--- config.mk ---
export PLATFORM = asap7
export DESIGN_NAME = adder
export DESIGN_NICKNAME = d
export VERILOG_FILES = /design/src/rtl/adder_pkg.sv /design/src/rtl/adder_ripple.sv /design/src/rtl/adder.sv
export SDC_FILE = /design/constraint.sdc
export NUM_CORES = 1
export LEC_CHECK = 0
export BUFFER_PORTS_ARGS = -buffer_cell BUFx4_ASAP7_75t_R
export CAP_MARGIN = 20
export CORE_MARGIN = 3
export CORE_UTILIZATION = 44
export CORNER = TC
export CTS_BUF_LIST = BUFx16f_ASAP7_75t_R
export DETAILED_ROUTE_END_ITERATION = 6
export HOLD_SLACK_MARGIN = 10.0
export PLACE_DENSITY = 0.78
export SYNTH_ARGS = -nofsm -noshare
export SYNTH_HDL_FRONTEND = slang
export SYNTH_SLANG_ARGS = --single-unit
--- constraint.sdc ---
# times in ps, capacitances in fF
create_clock -name clk -period 540 [get_ports clk]
set_input_delay 27 -clock clk [delete_from_list [all_inputs] [get_ports clk]]
set_output_delay 27 -clock clk [all_outputs]
set_load 1 [all_outputs]
--- src/rtl/adder_pkg.sv ---
// Shared constants and helpers for the registered adder.
// Optional valid tracking is enabled with ADDER_VALID_EN.
package adder_pkg;

  localparam int ADDER_DEFAULT_WIDTH = 10;

  function automatic int adder_sum_width(input int w);
    return w + 1;
  endfunction

endpackage

--- src/rtl/adder_ripple.sv ---
// Combinational ripple-carry adder built from full-adder bit slices.
// Carry-in is tied to zero; sum[WIDTH] is the carry-out.
module adder_ripple
  import adder_pkg::*;
#(
  parameter int WIDTH = ADDER_DEFAULT_WIDTH
) (
  input  logic [WIDTH-1:0] a,
  input  logic [WIDTH-1:0] b,
  output logic [WIDTH:0]   sum
);

  logic [WIDTH:0] carry;

  assign carry[0] = 1'b0;

  for (genvar i = 0; i < WIDTH; i++) begin : g_slice
    logic p;
    assign p          = a[i] ^ b[i];
    assign sum[i]     = p ^ carry[i];
    assign carry[i+1] = (a[i] & b[i]) | (p & carry[i]);
  end

  assign sum[WIDTH] = carry[WIDTH];

endmodule

--- src/rtl/adder.sv ---
// Registered full-precision unsigned adder, one sum per clock.
// Define ADDER_VALID_EN to add in_valid/out_valid qualification.
module adder
  import adder_pkg::*;
#(
  parameter int WIDTH = ADDER_DEFAULT_WIDTH
) (
  input  logic                              clk,
  input  logic                              reset,
`ifdef ADDER_VALID_EN
  input  logic                              in_valid,
  output logic                              out_valid,
`endif
  input  logic [WIDTH-1:0]                  a,
  input  logic [WIDTH-1:0]                  b,
  output logic [adder_sum_width(WIDTH)-1:0] c
);

  localparam int SW = adder_sum_width(WIDTH);

  logic [SW-1:0] sum;
  logic [SW-1:0] c_d;
  logic [SW-1:0] c_q;

  adder_ripple #(
    .WIDTH (WIDTH)
  ) u_ripple (
    .a   (a),
    .b   (b),
    .sum (sum)
  );

`ifdef ADDER_VALID_EN
  logic valid_q;

  always_comb begin
    c_d = c_q;
    if (in_valid) c_d = sum;
  end

  always_ff @(posedge clk or negedge reset) begin
    if (!reset) valid_q <= 1'b0;
    else        valid_q <= in_valid;
  end

  assign out_valid = valid_q;
`else
  always_comb c_d = sum;
`endif

  always_ff @(posedge clk or negedge reset) begin
    if (!reset) c_q <= '0;
    else        c_q <= c_d;
  end

  assign c = c_q;

endmodule

==> summary.md, run 1 <==
| Metric | Value |
|---|---|
| Netlist cell types | `6` |
| Rel. slew slack | `0.876` |
| Post-layout nets | `131` |
| Clock transition at path regs | `just under 8 ps` |
| PortBufs | `32` |
| Antenna-violating nets left | `0` |
| Reg power frac | `0.275` |
| Cell area after synthesis | `~7.6 sq um` |
| Startpoint types | `primary input` |
| Routed WL | `slightly below 200 um` |
| Post-synth top area share | `0.550` |
| Worst Path Arrival | `around 440 ps` |
| Type of the most critical hold path | `primary input to async pin` |
| Top-count cell post-synth | `INVx1` |
| Number of max-cap violations | `0` |
| Slowest cell on the critical path | `FAx1` |
| Period minus WS final | `approximately 430 ps` |
| Pre-Repair DR Iteration Count | `2` |
| Pins Over Slew Limit | `0` |
| CTS tree | `done` |
| CP Cell Sequence | `BUFx4 -> AND2x2 -> FAx1 -> INVx1 -> FAx1 -> INVx1 -> FAx1 -> INVx1 -> FAx1 -> INVx1 -> FAx1 -> INVx1 -> FAx1 -> INVx1 -> FAx1 -> INVx1 -> FAx1 -> INVx1 -> FAx1 -> INVx1` |
| Number of buffers created by CTS | `3` |
| Detailed-route wire length per cell | `between 1.5 and 2 um` |
| Period utilisation layout | `0.793` |
| Post-Route Hold Slack | `about 10 ps` |
| Root buffer cell | `BUFx16f` |
| Starting Density | `0.489` |
| Total track usage | `0.0253` |
| Setup TNS | `0 ps` |
| Worst VDD drop | `roughly 3700 uV` |
| Detailed-placement wirelength estimate | `around 190 um` |
| FMAX | `roughly 2300 MHz` |
| RSZ-0062 raised after global routing | `no` |
| Filler Cell Count | `71` |
| Max incr delay on CP | `41 ps` |
| Critical Path RT | `roughly 550 ps` |
| First-pass GRT wire length | `294 um` |
| Worst-margin pin slew | `between 30 and 40 ps` |
| P_leak | `8.87 nW` |
| Vias per cell | `between 3 and 4` |
| Area grow syn2layout | `73.8%` |
| Die Footprint | `103 sq um` |
| Die W | `10.2 um` |
| Ys flop type | `DFFASRHQNx1` |
| Synth Register Bits | `11` |
| CP max FO | `2` |
| Area post-placement | `roughly 12 sq um` |
| Diodes inserted | `0` |
| Commonest cells in the synthesized netlist | `INVx1, DFFASRHQNx1, FAx1` |
| Vias in the first global route | `~560` |
| Share of layout cells above drive strength 1 | `0.374` |
| Power Density | `7690 nW/um^2` |
| Finished Core Util | `0.850` |
| Chip height | `just over 10 um` |
| Setup violators final | `0` |
| Mapped Cells | `52` |
| I/O pin count | `33` |
| Post-synthesis sequential area ratio | `0.550` |
| Area of the multi-input gates | `~2.1 sq um` |
| Largest register FFs | `11` |
| 1st-iter DRT viols | `9` |
| Switching Fraction | `0.217` |
| Clock share of power | `0.486` |
| DR DRC count | `0` |
| Sinks on the clock net | `11` |
| Fraction of registers with async set/reset | `1.00` |
| Outcome | `finished, final reports clean` |
| Synth top area cells | `DFFASRHQNx1, FAx1, INVx1, XOR2x1, AND2x2` |
| Row Count | `14` |
| Logic gate share of total power | `0.239` |
| H-tree lvl count | `1` |
| Synthesis warning total | `1` |
| Final instance area | `13.2 sq um` |
| Reg area | `~4.2 sq um` |
| Area leader, netlist | `DFFASRHQNx1` |
| Internal power | `79.4 uW` |
| Largest net degree at the start of global routing | `12` |
| Total core area | `roughly 16 sq um` |
| Post-synthesis average cell area | `0.146 sq um` |
| Crit path kind | `primary input to flip-flop` |
| P_sw | `around 22 uW` |
| Max clock buf depth | `2` |
| Grt ovf | `0` |
| Vias | `493` |
| Final Hold Viols | `0` |
| CP Capture Type | `flip-flop` |
| GPL Wtd Cong | `around 0.48` |
## layout make-up
class | instances | area share
flip-flops and latches | 11 | 0.316
inverters | 29 | 0.0962
clock buffers | 3 | 0.0730
clock inverters | 1 | 0.00332
multi-input cells | 11 | 0.159
well taps | 28 | 0.0619
tie cells | 11 | 0.0365
repair buffers | 33 | 0.253
## stage by stage
| step | power, mW | worst slack [ps] | cells |
|---|---|---|---|
| global placement | 0.0525 | 76.5 | 122 |
| CTS | 0.102 | 108 | 127 |
| global route | 0.104 | 84.5 | 127 |
| finish | 0.101 | 112 | 127 |
| floorplan | 0.0381 | 118 | 62 |
| detailed placement | 0.0529 | 71.7 | 122 |
## how the worst max path moves through the flow
stage	from	to	cells past startpoint
after floorplan	a[0]	c[9]	19
after CTS	a[0]	c[9]	20
after global placement	a[0]	c[9]	20
final	a[0]	c[9]	20
after global routing	a[0]	c[9]	20
after detailed placement	a[0]	c[9]	20
## cell families after synthesis
| kind of cell | after synthesis | share of synthesized area |
|---|---|---|
| XOR/XNOR | 1 | 0.0231 |
| adder cells (fa/ha/maj) | 9 | 0.242 |
| buffers and inverters | 29 | 0.167 |
| flip-flops | 11 | 0.550 |
| other | 1 | 0.00577 |
| AND/OR/NAND/NOR | 1 | 0.0115 |
## placed cells by master, fill, tap and decap left out
| cell type | n |
|---|---|
| XOR2x1 | 1 |
| BUFx4 | 32 |
| INVx1 | 30 |
| DFFASRHQNx1 | 11 |
| TIEHIx1 | 11 |
| AND2x2 | 1 |
| BUFx16f | 3 |
| FAx1 | 9 |
| BUFx2 | 1 |
## power groups by stage
stage / logic [mW] / clock network (mW) / registers, mW
after global routing: 0.0260 / 0.0503 / 0.0281
final: 0.0242 / 0.0492 / 0.0279
after floorplan: 0.0101 / 0 / 0.0280
after detailed placement: 0.0247 / 0 / 0.0282
after CTS: 0.0250 / 0.0496 / 0.0279
after global placement: 0.0244 / 0 / 0.0281
## routing by layer
layer | wire length, um | part of all wire | vias to the layer above | global-route usage
M1 | - | - | 188 | -
M2 | 35 | 0.18 | 236 | 0.0246
M3 | 84 | 0.42 | 44 | 0.0438
M4 | 49 | 0.25 | 23 | 0.0336
M5 | 30 | 0.15 | 2 | 0.0278
M6 | 0 | 0 | 0 | 0
M7 | 0 | 0 | - | 0
## timing repair
action	CTS	global route
hold buffers	1	0
setup endpoints to repair	0	0
resized for setup	0	0
setup buffers	0	0
hold endpoints to repair	11	0
## worst max-delay path, delay by kind of cell
| kind | cells | cell delay [ps] |
|---|---|---|
| AND/OR/NAND/NOR | 1 | 23 |
| buffers and inverters | 10 | 173 |
| adder cells (fa/ha/maj) | 9 | 219 |
Note: power is estimated with default switching activity, not from simulation.
==> run 2, diff against run 1 <==
- clock period: 540 -> 400 ps (I/O delays scaled with it)
==> summary.md, run 2 (synthesized netlist as in run 1, its figures left out) <==
| Metric | Value |
|---|---|
| Share of layout cells above drive strength 1 | `0.404` |
| Routed length on M3 | `roughly 120 um` |
| P_leak | `~9.7 nW` |
| Setup violators final | `1` |
| Finished Core Util | `0.892` |
| Routed WL | `between 200 and 300 um` |
| M2 wire length | `around 55 um` |
| H-tree lvl count | `1` |
| Sinks on the clock net | `11` |
| Failing checks | `negative setup slack` |
| Pre-Repair DR Iteration Count | `2` |
| Vias per cell | `roughly 4.4` |
| First-pass GRT wire length | `around 380 um` |
| Pins Over Slew Limit | `0` |
| Final Hold Viols | `0` |
| Final instance area | `13.8 sq um` |
| Die Footprint | `103 sq um` |
| Period utilisation layout | `1.03` |
| FMAX | `around 2400 MHz` |
| Worst VDD drop | `around 5600 uV` |
| Area grow syn2layout | `82.5%` |
| GPL Wtd Cong | `0.487` |
| DR DRC count | `0` |
| RSZ-0062 raised after global routing | `yes` |
| Rel. slew slack | `0.853` |
| Number of buffers created by CTS | `3` |
| Setup TNS | `-12.4 ps` |
| Clock transition at path regs | `between 7 and 8 ps` |
| Total core area | `15.5 sq um` |
| Outcome | `complete, but fails checks` |
| Diodes inserted | `0` |
| Vias | `between 500 and 600` |
| CP Capture Type | `flip-flop` |
| Row Count | `14` |
| CP max FO | `2` |
| Antenna-violating nets left | `0` |
| Total power draw | `between 100 and 150 uW` |
| Post-layout nets | `between 100 and 150` |
| Worst Path Arrival | `between 400 and 500 ps` |
| Detailed-route wire length per cell | `approximately 2.0 um` |
| Number of max-cap violations | `0` |
| Crit path kind | `primary input to flip-flop` |
| PortBufs | `32` |
| Area post-placement | `between 10 and 15 sq um` |
| Startpoint types | `primary input` |
| Power Density | `a little over 10000 nW/um^2` |
| Die W | `10.2 um` |
| Detailed-placement wirelength estimate | `~190 um` |
| Chip height | `10.2 um` |
| Root buffer cell | `BUFx16f` |
| 1st-iter DRT viols | `11` |
| Starting Density | `0.489` |
| Period minus WS final | `between 400 and 500 ps` |
| Type of the most critical hold path | `primary input to flip-flop` |
| Critical Path RT | `415 ps` |
| Total track usage | `0.0330` |
| CTS tree | `done` |
| M4 wire length | `54 um` |
| Vias in the first global route | `around 650` |
| Worst setup margin | `-12.4 ps` |
| Grt ovf | `0` |
| Filler Cell Count | `just under 70` |
| Largest register FFs | `11` |
| Most frequent cells in the layout | `INVx1, BUFx4, DFFASRHQNx1, TIEHIx1, FAx1` |
| I/O pin count | `33` |
| Worst-margin pin slew | `about 47 ps` |
| Max clock buf depth | `2` |
| Largest net degree at the start of global routing | `12` |
[run 2: repair_timing]
item,CTS,global route
setup endpoints to repair,1,2
hold endpoints to repair,12,0
pin swaps,0,0
resized for setup,6,0
hold buffers,4,0
setup buffers,0,0
[run 2: path summary, 6_finish.rpt]
kind                       start    to  slack (ps)  cells past startpoint
setup / recovery            a[0]  c[9]         -12                     20
hold / removal              a[4]  c[4]          24                      3
max in group asynchronous  reset  c[9]         361                      3
min in group asynchronous  reset  c[3]          27                      3
[run 2: stage by stage]
step / std cells / hold WS (ps) / setup slack [ps]
after floorplan: 62 / -1.16 / -14.7
after global placement: 124 / 23.3 / -53.7
after detailed placement: 124 / 23.4 / -60.8
after CTS: 132 / 22.4 / -12.1
after global routing: 132 / 25.3 / -40.0
final: 132 / 23.8 / -12.4
[run 2: critical path: stages]
cell     delay [ps]
BUFx12f          13
AND2x4           18
FAx1             20
INVx1            18
FAx1             24
INVx1            17
FAx1             23
INVx1            17
FAx1             23
INVx1            18
FAx1             23
INVx1            17
FAx1             23
INVx1            17
FAx1             23
INVx1            17
FAx1             23
INVx1            17
FAx1             41
INVx1            13
[run 2: metal layers]
metal  global-route usage  vias to the layer above  part of all wire
M4                 0.0324                       21              0.20
M1                      -                      199                 -
M6                      0                        0                 0
M3                 0.0627                       58              0.45
M5                 0.0274                        0              0.13
M2                 0.0428                      297              0.21
M7                      0                        -                 0
[run 2: cell type report]
| class | instances | area (sq um) | share of cell area |
|---|---|---|---|
| clock buffer | 3 | 0.962 | 0.0695 |
| clock inverter | 1 | 0.0437 | 0.00316 |
| inverter | 29 | 1.27 | 0.0917 |
| multi-input combinational | 11 | 2.16 | 0.156 |
| sequential | 11 | 4.17 | 0.301 |
| tap | 28 | 0.816 | 0.0590 |
| tie | 11 | 0.481 | 0.0348 |
| timing repair buffer | 38 | 3.94 | 0.285 |
[run 2: where the power goes]
| part | leakage, nW | internal [mW] | switching, mW |
|---|---|---|---|
| logic | 6.21 | 0.0206 | 0.0154 |
| clock network | 1.56 | 0.0522 | 0.0159 |
| registers | 1.98 | 0.0360 | 0.00186 |
| total | 9.75 | 0.109 | 0.0331 |
==> run 3, diff against run 2 <==
- CORE_UTILIZATION: 44 -> 38
- PLACE_DENSITY: 0.78 -> 0.72
- clock period: 400 -> 370 ps (I/O delays scaled with it)
==> summary.md, run 3 (synthesized netlist as in run 1, its figures left out) <==
| Metric | Value |
|---|---|
| Outcome | `complete, but fails checks` |
| Failing checks | `negative setup slack` |
| Number of buffers created by CTS | `3` |
| H-tree lvl count | `1` |
| Filler Cell Count | `between 80 and 90` |
| Root buffer cell | `BUFx16f` |
| Largest net degree at the start of global routing | `12` |
| Worst Path Arrival | `around 420 ps` |
| Post CTS Setup Buffer Count | `0` |
| Vias | `between 400 and 500` |
| CP Cell Sequence | `BUFx12f -> AND2x4 -> FAx1 -> INVx1 -> FAx1 -> INVx1 -> FAx1 -> INVx1 -> FAx1 -> INVx1 -> FAx1 -> INVx1 -> FAx1 -> INVx1 -> FAx1 -> INVx1 -> FAx1 -> INVx1 -> FAx1 -> INVx1` |
| Detailed-placement wirelength estimate | `roughly 180 um` |
| Total core area | `between 15 and 20 sq um` |
| Area post-placement | `between 10 and 15 sq um` |
| 1st-iter DRT viols | `9` |
| Slowest cell on the critical path | `FAx1` |
| Setup TNS | `-40.2 ps` |
| Max clock buf depth | `2` |
| Max incr delay on CP | `approximately 44 ps` |
| Setup violators final | `2` |
| Clock transition at path regs | `between 7 and 8 ps` |
| I/O pin count | `33` |
| CP Capture Type | `flip-flop` |
| CTS tree | `done` |
| Hold depth | `3` |
| Die W | `between 10 and 15 um` |
| Sinks on the clock net | `11` |
| Area grow syn2layout | `83.3%` |
| First-pass GRT wire length | `roughly 320 um` |
| Placement Setup Slack | `-88.2 ps` |
| Grt ovf | `0` |
| Share of layout cells above drive strength 1 | `0.404` |
| Final Hold Viols | `0` |
| Type of the most critical hold path | `primary input to flip-flop` |
| Worst-margin pin slew | `45.5 ps` |
| Crit path kind | `primary input to flip-flop` |
| RSZ-0062 raised after global routing | `yes` |
| Number of max-cap violations | `0` |
| P_leak | `slightly below 10 nW` |
| Power Density | `around 11000 nW/um^2` |
| Vias in the first global route | `604` |
| PortBufs | `32` |
| Antenna-violating nets left | `0` |
| Post-Route Hold Slack | `between 15 and 20 ps` |
| Post-layout nets | `136` |
| Post-Place Cells | `approximately 130` |
| Critical Path RT | `approximately 380 ps` |
| Total track usage | `0.0247` |
| Rel. slew slack | `0.858` |
| Hold path endpoint | `c[8]` |
| FMAX | `2450 MHz` |
| Period minus WS final | `about 410 ps` |
| Worst setup margin | `-37.7 ps` |
| Hold Crit Start | `a[8]` |
| Detailed-route wire length per cell | `about 1.5 um` |
| Most frequent cells in the layout | `INVx1, BUFx4, DFFASRHQNx1, TIEHIx1, FAx1` |
| Final instance area | `~14 sq um` |
| Non-Filler Instances | `between 100 and 150` |
| Period utilisation layout | `1.10` |
| DR DRC count | `0` |
| Pins Over Slew Limit | `0` |
| Vias per cell | `3.71` |
| GPL Wtd Cong | `about 0.45` |
| CP max FO | `2` |
| Die Footprint | `between 100 and 150 sq um` |
| Worst VDD drop | `about 5300 uV` |
| Routed WL | `196 um` |
| Starting Density | `0.423` |
| Chip height | `roughly 10 um` |
| Row Count | `15` |
| Diodes inserted | `0` |
| Pre-Repair DR Iteration Count | `2` |
| Largest register FFs | `11` |
| Startpoint types | `primary input` |
run 3: per-stage QoR:
stage	total power, mW	util
detailed placement	0.0777	0.691
global placement	0.0774	0.691
CTS	0.152	0.775
global route	0.155	0.775
floorplan	0.0557	-
finish	0.150	0.775
run 3: timing repair:
action | CTS | global route
endpoints found under the hold margin | 12 | 0
resized for setup | 5 | 0
hold buffers | 4 | 0
setup endpoints to repair | 3 | 3
run 3: worst max-delay path by stage:
stage                     start   end
after floorplan            a[0]  c[9]
after global placement     a[0]  c[9]
after detailed placement   a[0]  c[9]
after CTS                  a[0]  c[9]
after global routing       a[0]  c[9]
final                      a[0]  c[9]
run 3: layout make-up:
class	count	area, sq um	area share
clock buffer	3	0.962	0.0693
clock inverter	1	0.0437	0.00315
inverter	29	1.27	0.0913
multi-input combinational	11	2.16	0.155
sequential	11	4.17	0.300
tap	30	0.875	0.0630
tie	11	0.481	0.0346
timing repair buffer	38	3.94	0.283
run 3: critical path: cells and delay by family:
| family | cells | cell delay [ps] |
|---|---|---|
| adder cells (fa/ha/maj) | 9 | 220 |
| buffers and inverters | 10 | 164 |
| AND/OR/NAND/NOR | 1 | 18 |
run 3: where the power goes:
group | switching, mW | total (mW) | internal (mW)
clock | 0.0157 | 0.0721 | 0.0563
sequential | 0.00171 | 0.0406 | 0.0389
combinational | 0.0151 | 0.0373 | 0.0222
total | 0.0325 | 0.150 | 0.117
run 3: routing by layer:
| layer | global-route usage | vias to the layer above | wire length [um] | share of wire |
|---|---|---|---|---|
| M5 | 0.0271 | 0 | 32 | 0.16 |
| M2 | 0.0266 | 239 | 37 | 0.19 |
| M6 | 0 | 0 | 0 | 0 |
| M4 | 0.0290 | 22 | 43 | 0.22 |
| M1 | - | 198 | - | - |
| M3 | 0.0431 | 38 | 83 | 0.42 |
| M7 | 0 | - | 0 | 0 |
